===== config.mk =====
export PLATFORM = asap7
export DESIGN_NAME = fifo_tx_feeder
export DESIGN_NICKNAME = d
export VERILOG_FILES = /design/src/rtl/fifo_tx_feeder.sv
export SDC_FILE = /design/constraint.sdc
export NUM_CORES = 1
export LEC_CHECK = 0
export ABC_CLOCK_PERIOD_IN_PS = 190
export BUFFER_PORTS_ARGS = -buffer_cell BUFx4_ASAP7_75t_R
export CAP_MARGIN = 5
export CORE_ASPECT_RATIO = 1.5
export CORE_MARGIN = 2.5
export CORE_UTILIZATION = 47
export CORNER = BC
export DETAILED_ROUTE_END_ITERATION = 8
export GPL_TIMING_DRIVEN = 1
export PLACE_DENSITY = 0.72
export SYNTH_ARGS = -nofsm -noshare
export SYNTH_HDL_FRONTEND = slang
export SYNTH_SLANG_ARGS = --single-unit

===== constraint.sdc =====
# times in ps, capacitances in fF
create_clock -name clk -period 190 [get_ports clk]
set_input_delay 28.5 -clock clk [delete_from_list [all_inputs] [get_ports clk]]
set_output_delay 28.5 -clock clk [all_outputs]
set_load 2 [all_outputs]

===== src/rtl/fifo_tx_feeder.sv =====
// Read-side FIFO consumer: pops one byte at a time and hands it to the UART TX
// over a valid/busy handshake, counting sent frames and flagging unaccepted bytes.
module fifo_tx_feeder #(
    parameter int WIDTH     = 8,
    parameter int TIMEOUT   = 16,
    parameter int CNT_WIDTH = 8
) (
    input  logic                 clk,
    input  logic                 rst,
    input  logic                 enable,
    input  logic                 err_clr,
    input  logic                 fifo_empty,
    input  logic [WIDTH-1:0]     fifo_rdata,
    input  logic                 tx_busy,
    output logic                 fifo_rinc,
    output logic [WIDTH-1:0]     tx_data,
    output logic                 tx_data_valid,
    output logic                 tx_err,
    output logic [CNT_WIDTH-1:0] tx_count
);

    localparam int TW = (TIMEOUT > 2) ? $clog2(TIMEOUT) : 1;
    localparam logic [TW-1:0] TMO_LAST = TW'(TIMEOUT - 1);

    typedef enum logic [1:0] {
        IDLE,
        LOAD,
        WAIT_ACK,
        WAIT_DONE
    } state_t;

    state_t               state_q, state_d;
    logic                 rinc_q, rinc_d;
    logic [WIDTH-1:0]     data_q, data_d;
    logic                 valid_q, valid_d;
    logic                 err_q, err_d;
    logic [CNT_WIDTH-1:0] cnt_q, cnt_d;
    logic [TW-1:0]        tmo_q, tmo_d;

    always_ff @(posedge clk or negedge rst) begin
        if (!rst) begin
            state_q <= IDLE;
            rinc_q  <= 1'b0;
            data_q  <= '0;
            valid_q <= 1'b0;
            err_q   <= 1'b0;
            cnt_q   <= '0;
            tmo_q   <= '0;
        end else begin
            state_q <= state_d;
            rinc_q  <= rinc_d;
            data_q  <= data_d;
            valid_q <= valid_d;
            err_q   <= err_d;
            cnt_q   <= cnt_d;
            tmo_q   <= tmo_d;
        end
    end

    // A timeout in the same cycle as err_clr must leave the flag set, so the set is applied last.
    always_comb begin
        state_d = state_q;
        rinc_d  = 1'b0;
        data_d  = data_q;
        valid_d = valid_q;
        err_d   = err_q;
        cnt_d   = cnt_q;
        tmo_d   = tmo_q;
        if (err_clr) begin
            err_d = 1'b0;
        end
        case (state_q)
            IDLE: begin
                valid_d = 1'b0;
                if (enable && !fifo_empty) begin
                    data_d  = fifo_rdata;
                    rinc_d  = 1'b1;
                    state_d = LOAD;
                end
            end
            LOAD: begin
                valid_d = 1'b1;
                tmo_d   = '0;
                state_d = WAIT_ACK;
            end
            WAIT_ACK: begin
                if (tx_busy) begin
                    valid_d = 1'b0;
                    state_d = WAIT_DONE;
                end else if (tmo_q == TMO_LAST) begin
                    valid_d = 1'b0;
                    err_d   = 1'b1;
                    state_d = IDLE;
                end else begin
                    tmo_d = tmo_q + 1'b1;
                end
            end
            WAIT_DONE: begin
                if (!tx_busy) begin
                    cnt_d   = cnt_q + 1'b1;
                    state_d = IDLE;
                end
            end
            default: begin
                state_d = IDLE;
            end
        endcase
    end

    assign fifo_rinc     = rinc_q;
    assign tx_data       = data_q;
    assign tx_data_valid = valid_q;
    assign tx_err        = err_q;
    assign tx_count      = cnt_q;

endmodule


---- Word-level counts from Yosys, hierarchy flattened ----
Cells that the tools add are included.
operators by class
  add/sub/neg operators ................... 2
  multipliers ............................. 0
  div/mod/pow operators ................... 0
  magnitude comparators ................... 0
  equal/unequal tests ..................... 9
  shift-type cells ........................ 0
  mux-type cells .......................... 17
  bitwise logic cells ..................... 1
  reductions and logical operators ........ 10
operator list
  kind                 number
  $add 8x1->8 const B  1
  $mux 1               8
  $mux 2               4
  $mux 4               2
  $ne 2x2->1 const B   4
  $pmux 2 s4           1
  $pmux 4 s2           1
  $reduce_and 2->1     3
  $reduce_and 3->1     2
  $add 4x1->4 const B  1
  $eq 2x2->1 const B   2
  $eq 4x4->1 const B   1
  $ne 3x3->1 const B   1
  $pmux 1 s3           1
  $reduce_bool 3->1    1
  $eq 2x1->1 const B   1
  $logic_not 2->1      1
  $reduce_bool 2->1    1
  $logic_and 1x1->1    1
  $logic_not 1->1      1
  $not 1->1            1
storage, ports and cells
  flip-flop bits (word level) ............. 25
  latch bits .............................. 0
  memory bits (writable) .................. 0
  bits in read-only memories .............. 0
  bits of input ports ..................... 14
  output and inout port bits .............. 19
  word-level logic and storage cells ...... 46
  memories kept ........................... 0

---- Longest topological paths before layout ----
Gate-level depths: netlist (run 1).
  depth after elaboration ................. 4
  depth in mapped cells ................... 6
  mapped depth without buffers ............ 4

---- Worst setup path before layout (run 1) ----
No wires, ideal clock.
  kind .................................... flip-flop to flip-flop
  start point ............................. register state_q[0]
  end point ............................... register cnt_q[4] (netlist: tx_count[4])
  setup time .............................. 15.3 ps
  data arrival time ....................... 138.9 ps
  data required time ...................... 174.7 ps
  slack ................................... 35.8 ps
  cell stages (with the launch flop) ...... 5
  buffers on the path ..................... 1
  period minus slack after synthesis ...... 154.2 ps
  path through ............................ DFFASRHQNx1 -> OR4x1 -> BUFx6f -> OR4x1 -> XNOR2x1
on the way
  longest elaborated chain between the ends .. 2
ends and longest elaborated chain
  what                        RTL line  source
  start: declaration          32        state_t state_q, state_d;
  start signal: assignment    50        state_q <= state_d;
  $eq 2x2->1                  72        case (state_q)
  $reduce_and 2->1 (no line)  n/a
  end signal: assignment      55        cnt_q <= cnt_d;
  end: declaration            37        logic [CNT_WIDTH-1:0] cnt_q, cnt_d;
Every way passes these cells.
A chain may end at the register's enable or synchronous reset.

---- Final worst setup path (run 1) ----
  start point ............................. register cnt_q[1] (netlist: tx_count[1])
  end point ............................... output tx_count[1]
RTL lines
  what              RTL line  source
  end: declaration  19        output logic [CNT_WIDTH-1:0] tx_count
No word-level cell between the ends.

==> metrics.cfg, run 1 <==
[status]
status=finished, final reports clean

[cells_and_area]
drive_above_1_share_pct=32.2
seqCellArea_sq_um=9.48
syn2layout_area_growth_pct=34.8
final_nets=192
antenna_cells=0
instances_no_fill=229
multi_input_area_sq_um=6.36
n_fill_cell=207

[pwr]
netSwitchingPower_w=0.000332
seqPwrFrac_pct=41.1
pwr-share-comb_pct=49.5
p_per_area_nw_per_um2=39100
pwr-share-clk_pct=9.4
p_leak_nw=10.7
sw_frac_of_total_pct=36.1
vdd_drop_max_uv=11600
power.internal_w=0.000589

[cts]
clock-sinks=25
clock_latency_ps=36
post_cts_resized=0
cts_buffers=3
cts_buffer_depth=2
clockRootBuffer=BUFx2
htree_num_levels=1
clk_pin_slew_ps=30
cts_tree=done
cts_setup_buffers=0

[global_routing]
grt_pass1_wl_microns=578
grt_pass1_vias=1224
grt_use_total_pct=3.60
grt_max_degree=26
grt-ovfl-total=0

[route]
via_per_inst=5.21
drt_iter0_markers=18
antenna_left=0
via_count=1192
drc=0
wirelength_microns=361
dr.pass1.iters=2
routedWlPerCell_microns=1.58

[worst_hold_path]
hp-class=primary input to asynchronous set/reset pin

[logic_synthesis]
yosysSeqAreaShare_pct=54.2
synthFlopType=DFFASRHQNx1
yosys_warnings=1
ys_types=25
synth_area_sq_um=17.5
avgSynthCellArea_sq_um=0.149
synthArstFlopShare_pct=100
netlist_instances=117
ys_seq_elements=25

[die]
die-width_microns=9.98
rows=26
core-area_sq_um=34.5
die_y_microns=12.5
dieArea_sq_um=124
num_io_pins=33
start_util_pct=50.7

[setup_path]
worstPathMaxFanout=5
path_class=flop to output pin
cp.required_ps=162
cp-end-kind=output pin
critPathLaunchType=flop
crit_arrival_ps=134

[timing]
rsz0062_at_grt=false
timing.final.ws_setup_ps=27.5
timing.fmax_mhz=6160
slew_headroom_pct=84.5
fin_crit_ps=162
maxSlewViolCount=0
setup_viol=0
worst_slew_pin_slew_ps=49.5
finalHoldViolations=0
finClkSkew_ps=2.80
fin_crit_sh_pct=85.5
setup_tns_ps=0

[placed_design]
portBuffers=32
place.gp.congestion=0.502
pre_cts_slack_ps=34.6
dp_hpwl_microns=302
place_inst=223

[job]
maxCapViolations=0

==> worst paths after layout <==
| check | slack [ps] | end | from | cells past startpoint |
|---|---|---|---|---|
| setup / recovery | 28 | tx_count[1] | tx_count[1] | 2 |
| hold / removal | 5 | tx_count[4] | rst | 2 |
| setup reg to reg | 33 | state_q[0] | state_q[1] | 5 |
| hold reg to reg | 39 | tx_err | tx_err | 1 |
| max in group asynchronous | 169 | tx_data[2] | rst | 2 |
| min in group clk | 10 | tx_err | err_clr | 3 |
==> what timing repair did <==
action | CTS | global route
hold buffers | 2 | 0
endpoints found under the setup margin | 0 | 0
hold endpoints to repair | 26 | 0
==> layout by cell type, fill, tap and decap left out, drive strengths merged <==
cell	n
TIEHI	25
BUF	40
OA21	4
AOI221	1
OR4	6
AND4	9
OA211	1
OR5	1
OR2	1
DFFASRHQN	25
OAI21	4
AOI211	1
NAND2	1
AND2	5
NOR2	1
XNOR2	5
OR3	6
INV	28
AO21	13
==> cells by family (layout without fill, tap and decap cells) <==
group,after synthesis,after routing,share of synthesized area (%)
and+or+nand+nor,30,30,17.1
buffers and inverters,32,68,9.17
xor gates and xnor gates,5,5,4.92
AOI/OAI and AO/OA,24,24,14.3
other,1,25,0.250
DFF,25,25,54.2
==> cell usage after synthesis, drive strengths merged (4+ instances only) <==
| cell type | instances | area [sq um] |
|---|---|---|
| AO21 | 13 | 1.14 |
| DFFASRHQN | 25 | 9.48 |
| AND2 | 5 | 0.437 |
| XNOR2 | 5 | 0.860 |
| OAI21 | 4 | 0.467 |
| OR3 | 6 | 0.598 |
| AND4 | 9 | 0.919 |
| OA21 | 4 | 0.408 |
| BUF | 4 | 0.365 |
| OR4 | 6 | 0.627 |
| INV | 28 | 1.24 |
==> power by group through the flow <==
stage	combinational [W]	sequential (W)	clock, W
floorplan	0.000293	0.000382	0
global placement	0.000457	0.000382	0
detailed placement	0.000463	0.000386	0
CTS	0.000465	0.000379	0.0000872
global route	0.000482	0.000384	0.0000916
finish	0.000456	0.000379	0.0000863
==> worst max-delay path: stages (launching register included) <==
cell	delay (ps)
DFFASRHQNx1	59
INVx1	16
BUFx4	22
==> layout make-up <==
type	count	area share (%)
clock buffers	4	1.24
tie cells	25	4.64
multi-input cells	59	27.0
inverters	28	5.26
flip-flops and latches	25	40.2
repair buffers	36	15.2
well taps	52	6.44
==> flip-flops by register name, indices dropped and copies added, names as in the netlist <==
register / flops
tx_count: 8
tx_data: 8
tmo_q: 4
state_q: 2
fifo_rinc: 1
tx_data_valid: 1
tx_err: 1
==> layer usage <==
layer  wire, microns  global-route usage (%)  up-vias
M7                 0                       0        -
M3               192                    7.93       56
M4                21                    1.10       28
M6                 0                       0        0
M2               111                    6.32      636
M5                34                    2.08        0
M1                 -                       -      472
==> stage by stage <==
stage | total power, W | util, % | area (sq um) | hold WS (ps)
global placement | 0.000839 | 67.0 | 23.1 | 37.2
floorplan | 0.000675 | - | 18.5 | 11.6
detailed placement | 0.000849 | 67.0 | 23.1 | 37.3
finish | 0.000922 | 68.3 | 23.6 | 5.29
CTS | 0.000931 | 68.3 | 23.6 | 6.62
global route | 0.000958 | 68.3 | 23.6 | 4.15
No activity file was read; power rests on OpenSTA's default activity.
==> run 2: changes to the inputs <==
--- a/config.mk
+++ b/config.mk
@@ -5,6 +5,7 @@
 export SDC_FILE = /design/constraint.sdc
 export NUM_CORES = 1
 export LEC_CHECK = 0
+export ABC_AREA = 1
 export ABC_CLOCK_PERIOD_IN_PS = 190
 export BUFFER_PORTS_ARGS = -buffer_cell BUFx4_ASAP7_75t_R
 export CAP_MARGIN = 5
@@ -14,7 +15,7 @@
 export CORNER = BC
 export DETAILED_ROUTE_END_ITERATION = 8
 export GPL_TIMING_DRIVEN = 1
-export PLACE_DENSITY = 0.72
+export PLACE_DENSITY = 0.71
 export SYNTH_ARGS = -nofsm -noshare
 export SYNTH_HDL_FRONTEND = slang
 export SYNTH_SLANG_ARGS = --single-unit
==> metrics.cfg, run 2 <==
[logic_synthesis]
yosysSeqAreaShare_pct=46.6  ; -7.6 points
ys_seq_elements=25  ; unchanged
netlist_instances=143  ; +22%
yosysMostFrequentCell=INVx1
synth_area_leaders=DFFASRHQNx1 (47%), NAND2x1 (8.2%), NOR2x1 (7.7%)
synth_area_sq_um=20.3  ; +16%
synth_commonest_cells=INVx1 (28), DFFASRHQNx1 (25), NAND2x1 (19)
synth_area_leader_cell=DFFASRHQNx1
synthFlopType=DFFASRHQNx1
synthArstFlopShare_pct=100  ; unchanged
yosys_warnings=1  ; unchanged
avgSynthCellArea_sq_um=0.142  ; -4.8%
synth_top_area_share_pct=46.6  ; -7.6 points
ys_types=24  ; -4.0%

[placed_design]
place.gp.congestion=0.484  ; -3.7%
pre_cts_slack_ps=27.6  ; -7.00 ps
dp_hpwl_microns=314  ; +3.8%
portBuffers=32  ; unchanged
place_inst=256  ; +15%

[cts]
clock-sinks=25  ; unchanged
htree_num_levels=1  ; unchanged
clk_pin_slew_ps=30  ; about the same
cts_buffers=3  ; unchanged
clock_latency_ps=36  ; about the same
clockRootBuffer=BUFx2
cts_buffer_depth=2  ; unchanged
cts_setup_buffers=0  ; unchanged
cts_tree=done

[setup_path]
slowest_stage=DFFASRHQNx1
r2r_cells=5  ; unchanged
worstPathMaxFanout=5  ; unchanged
crit_arrival_ps=141  ; +7 ps
critPathLaunchType=flop
path_cells=INVx1 > BUFx4
cp_top_family=buffers and inverters
cp_num_buf_inv=2  ; unchanged
cp-end-kind=output pin
crit_cells=2  ; unchanged
slowest_delay_ps=51  ; -7 ps
path_class=flop to output pin
r2r-start=tmo_q[0]
critPathLaunch=tx_count[4]
cp.required_ps=162  ; about the same

[die]
num_io_pins=33  ; unchanged
die-width_microns=10.4  ; +3.9%
start_util_pct=49.1  ; -1.6 points
die_y_microns=13.1  ; +4.7%
rows=29  ; +12%
core-area_sq_um=41.4  ; +20%
dieArea_sq_um=135  ; +8.8%

[timing]
finClkSkew_ps=3.15  ; +0.343 ps
maxSlewViolCount=0  ; unchanged
timing.fmax_mhz=5920  ; -3.9%
finalHoldViolations=0  ; unchanged
setup_viol=0  ; unchanged
timing.final.ws_setup_ps=21.0  ; -6.58 ps
rsz0062_at_grt=false
worst_slew_pin_slew_ps=49.9  ; +0.377 ps
fin_crit_sh_pct=89.0  ; +3.5 points
fin_crit_ps=169  ; +6.58 ps
slew_headroom_pct=84.4  ; -0.12 points
setup_tns_ps=0  ; unchanged

[route]
drt_iter0_markers=37  ; +19
wirelength_m2_microns=147  ; +32%
wirelength_microns=370  ; +2.5%
via_per_inst=4.89  ; -6.0%
top_layer_used=M5
dr.pass1.iters=2  ; unchanged
m4_length_microns=35  ; +67%
antenna_left=0  ; unchanged
wl_m3_microns=177  ; -7.8%
routedWlPerCell_microns=1.41  ; -10%
via_count=1282  ; +7.6%
drc=0  ; unchanged

[global_routing]
grt_pass1_vias=1275  ; +4.2%
grt_pass1_wl_microns=626  ; +8.3%
grt_max_degree=26  ; unchanged
grt-ovfl-total=0  ; unchanged
grt_use_total_pct=3.51  ; -0.092 points

[job]
maxCapViolations=0  ; unchanged

[cells_and_area]
n_fill_cell=248  ; +20%
layout_common_cells=BUFx4 (32), INVx1 (28), DFFASRHQNx1 (25), TIEHIx1 (25), NAND2x1 (19)
syn2layout_area_growth_pct=29.8
antenna_cells=0  ; unchanged
final_common_cell=BUFx4
multi_input_area_sq_um=8.84  ; +39%
final_nets=219  ; +14%
drive_above_1_share_pct=27.5  ; -4.8 points
instances_no_fill=262  ; +14%
seqCellArea_sq_um=9.48  ; unchanged

[status]
status=finished, final reports clean

[pwr]
p_per_area_nw_per_um2=34800  ; -11%
vdd_drop_max_uv=13700  ; +18%
p_leak_nw=12.6  ; +18%
p_total_w=0.000918  ; -0.34%

[worst_hold_path]
hp-class=primary input to asynchronous set/reset pin

run 2: kinds of logic (layout without fill, tap and decap cells):
kind of cell           count (synthesis)  count (layout)  share of synthesized area [%]
other                                  1              25                          0.215
flip-flops                            25              25                           46.6
AND/OR/NAND/NOR                       52              52                           25.1
buffers and inverters                 33              70                           9.75
AO/OA/AOI/OAI                         27              27                           14.3
XOR/XNOR                               5               5                           4.01
run 2: what timing repair did:
| action | in CTS | in global routing |
|---|---|---|
| hold buffers | 2 | 0 |
| hold endpoints to repair | 26 | 0 |
| gates resized for setup | 0 | 0 |
| endpoints found under the setup margin | 0 | 0 |
run 2: metal layers:
| layer | GRT usage (%) | vias up |
|---|---|---|
| M7 | 0 | - |
| M6 | 0 | 0 |
| M5 | 0.876 | 0 |
| M4 | 1.87 | 13 |
| M3 | 6.98 | 53 |
| M2 | 7.30 | 687 |
| M1 | - | 529 |
run 2: area by class of cell:
class / count / share of cell area [%]
sequential: 25 / 35.9
multi-input combinational: 84 / 33.5
timing repair buffer: 37 / 14.1
tap: 58 / 6.41
inverter: 29 / 4.86
tie: 25 / 4.14
clock buffer: 4 / 1.10
run 2: worst paths after layout:
kind | to | slack [ps]
worst max-delay path | tx_count[4] | 21
worst min-delay path | fifo_rinc | 6
worst max register to register | state_q[1] | 24
worst min register to register | tx_err | 40
max in group asynchronous | tmo_q[3] | 168
min in group clk | tx_data[2] | 7
run 2: through the flow:
stage                     instance area [sq um]  utilization, %  hold slack (ps)
after floorplan                            21.4               -             11.6
after detailed placement                   26.0            62.7             36.9
final                                      26.4            63.7             5.89
after global routing                       26.4            63.7             4.13
after CTS                                  26.4            63.7             6.97
after global placement                     26.0            62.7             37.1
run 2: power by group:
group,switching [W],leakage [nW],internal [W]
Clock,0.0000575,0.174,0.0000283
Sequential,0.0000678,2.77,0.000276
Combinational,0.000239,9.67,0.000250
Total,0.000365,12.6,0.000554
run 2: worst register-to-register path: stages, from the launching register on:
cell         delay, ps
DFFASRHQNx1         56
NOR2x1              24
NAND2x1             29
INVx1               12
OAI21x1             16
OA21x2              20
==> run 3: changes to the inputs <==
==> constraint.sdc (replaced) <==
# times in ps, capacitances in fF
create_clock -name clk -period 190 [get_ports clk]
set_input_delay 19 -clock clk [delete_from_list [all_inputs] [get_ports clk]]
set_output_delay 19 -clock clk [all_outputs]
set_load 2 [all_outputs]
==> metrics.cfg, run 3 (synthesis gave the netlist of run 2 again) <==
[setup_path]
worstPathMaxFanout=5  ; unchanged
path_class=flop to flop
r2r_slack_ps=24  ; about the same
critPathLaunchType=flop
cp-end-kind=flop
r2r_cells=5  ; unchanged
cp.required_ps=217  ; +55 ps
regToRegEndpoint=state_q[1]
crit_arrival_ps=193  ; +52 ps
r2r-start=tmo_q[0]

[timing]
maxSlewViolCount=0  ; unchanged
fin_crit_sh_pct=87.4  ; -1.6 points
finClkSkew_ps=3.23  ; +0.0807 ps
finalHoldViolations=0  ; unchanged
timing.fmax_mhz=6020  ; +1.8%
setup_viol=0  ; unchanged
slew_headroom_pct=75.0  ; -9.4 points
fin_crit_ps=166  ; -3.01 ps
rsz0062_at_grt=false
worst_slew_pin_slew_ps=80.0  ; +30.2 ps
setup_tns_ps=0  ; unchanged

[die]
num_io_pins=33  ; unchanged
die-width_microns=10.4  ; unchanged
start_util_pct=49.1  ; unchanged
die_y_microns=13.1  ; unchanged
dieArea_sq_um=135  ; unchanged
core-area_sq_um=41.4  ; unchanged
rows=29  ; unchanged

[cells_and_area]
fin_area_sq_um=27.1  ; +2.8%
syn2layout_area_growth_pct=33.4
instances_no_fill=272  ; +3.8%
final_common_cell=BUFx4
drive_above_1_share_pct=30.8  ; +3.4 points
layout_common_cells=BUFx4 (32), INVx1 (28), DFFASRHQNx1 (25), TIEHIx1 (25), NAND2x1 (19)
antenna_cells=0  ; unchanged
final_nets=229  ; +4.6%

[global_routing]
grt_pass1_wl_microns=646  ; +3.2%
grt-ovfl-total=0  ; unchanged
grt_use_total_pct=3.59  ; +0.076 points
grt_pass1_vias=1337  ; +4.9%
grt_max_degree=26  ; unchanged

[placed_design]
place.gp.congestion=0.484  ; unchanged
post_dp_cell_area_sq_um=26.0  ; unchanged
portBuffers=32  ; unchanged
dp_hpwl_microns=314  ; unchanged
place_inst=256  ; unchanged

[route]
antenna_left=0  ; unchanged
via_count=1326  ; +3.4%
drc=0  ; unchanged
drt_iter0_markers=24  ; -35%
wirelength_microns=376  ; +1.6%
via_per_inst=4.88  ; -0.37%
routedWlPerCell_microns=1.38  ; -2.1%
dr.pass1.iters=2  ; unchanged

[status]
status=finished, final reports clean

[cts]
cts_buffer_depth=2  ; unchanged
cts_buffers=3  ; unchanged
cts_tree=done
htree_num_levels=1  ; unchanged
post_cts_resized=0  ; unchanged
clockRootBuffer=BUFx2
clk_pin_slew_ps=30  ; about the same
cts_setup_buffers=0  ; unchanged
clock-sinks=25  ; unchanged
clock_latency_ps=36  ; about the same

[worst_hold_path]
hold_depth=3
min_to=tx_data[2]
hp-class=primary input to flop
min_from=fifo_rdata[2]

[job]
maxCapViolations=0  ; unchanged

[pwr]
p_leak_nw=13.0  ; +3.4%
p_total_w=0.000923  ; +0.45%
vdd_drop_max_uv=13700  ; +0.35%
p_per_area_nw_per_um2=34000  ; -2.2%

==> run 3: cell types whose count changed in the layout (fill, tap and decap cells not counted) <==
cell / previous run / this run
BUFx2: 6 / 16
==> run 3: area by class of cell <==
cell class                 instances  area, sq um
fill                             246         14.3
sequential                        25         9.48
tap                               58         1.69
multi-input combinational         84         8.84
tie                               25         1.09
timing repair buffer              47         4.46
inverter                          29         1.28
clock buffer                       4        0.292
==> run 3: power by group <==
part | internal (W) | total (W) | switching (W)
sequential | 0.000276 | 0.000344 | 0.0000679
combinational | 0.000253 | 0.000493 | 0.000240
clock | 0.0000283 | 0.0000856 | 0.0000573
==> run 3: worst max-delay path by stage <==
stage | to | start
2_1_floorplan | state_q[1] | tmo_q[0]
3_3_place_gp | state_q[1] | state_q[1]
3_5_place_dp | state_q[1] | tmo_q[0]
4_1_cts | tmo_q[0] | state_q[0]
5_1_grt | tmo_q[1] | tmo_q[0]
6_report | state_q[1] | tmo_q[0]
==> run 3: layer usage <==
layer	global-route usage [%]	wire, microns	vias to the layer above
M5	0.966	11	0
M1	-	-	549
M2	7.41	148	709
M6	0	0	0
M3	7.18	181	53
M7	0	0	-
M4	1.84	34	15
==> run 3: critical path, cell delays in order (launching register included) <==
cell and delay (ps):
DFFASRHQNx1 56, NOR2x1 24, NAND2x1 29, INVx1 12, OAI21x1 16, OA21x2 20
==> run 3: repair_timing <==
item	in CTS	in global routing
setup endpoints to repair	0	0
endpoints found under the hold margin	34	0
hold buffers	12	0
==> run 3: stage by stage <==
step / setup WS [ps] / util, % / hold WS [ps]
after floorplan: 34.5 / - / 2.10
after global placement: 29.5 / 62.7 / 27.6
after detailed placement: 27.6 / 62.7 / 27.4
after CTS: 25.0 / 65.5 / 9.47
after global routing: 16.5 / 65.5 / 7.68
final: 24.0 / 65.5 / 9.48
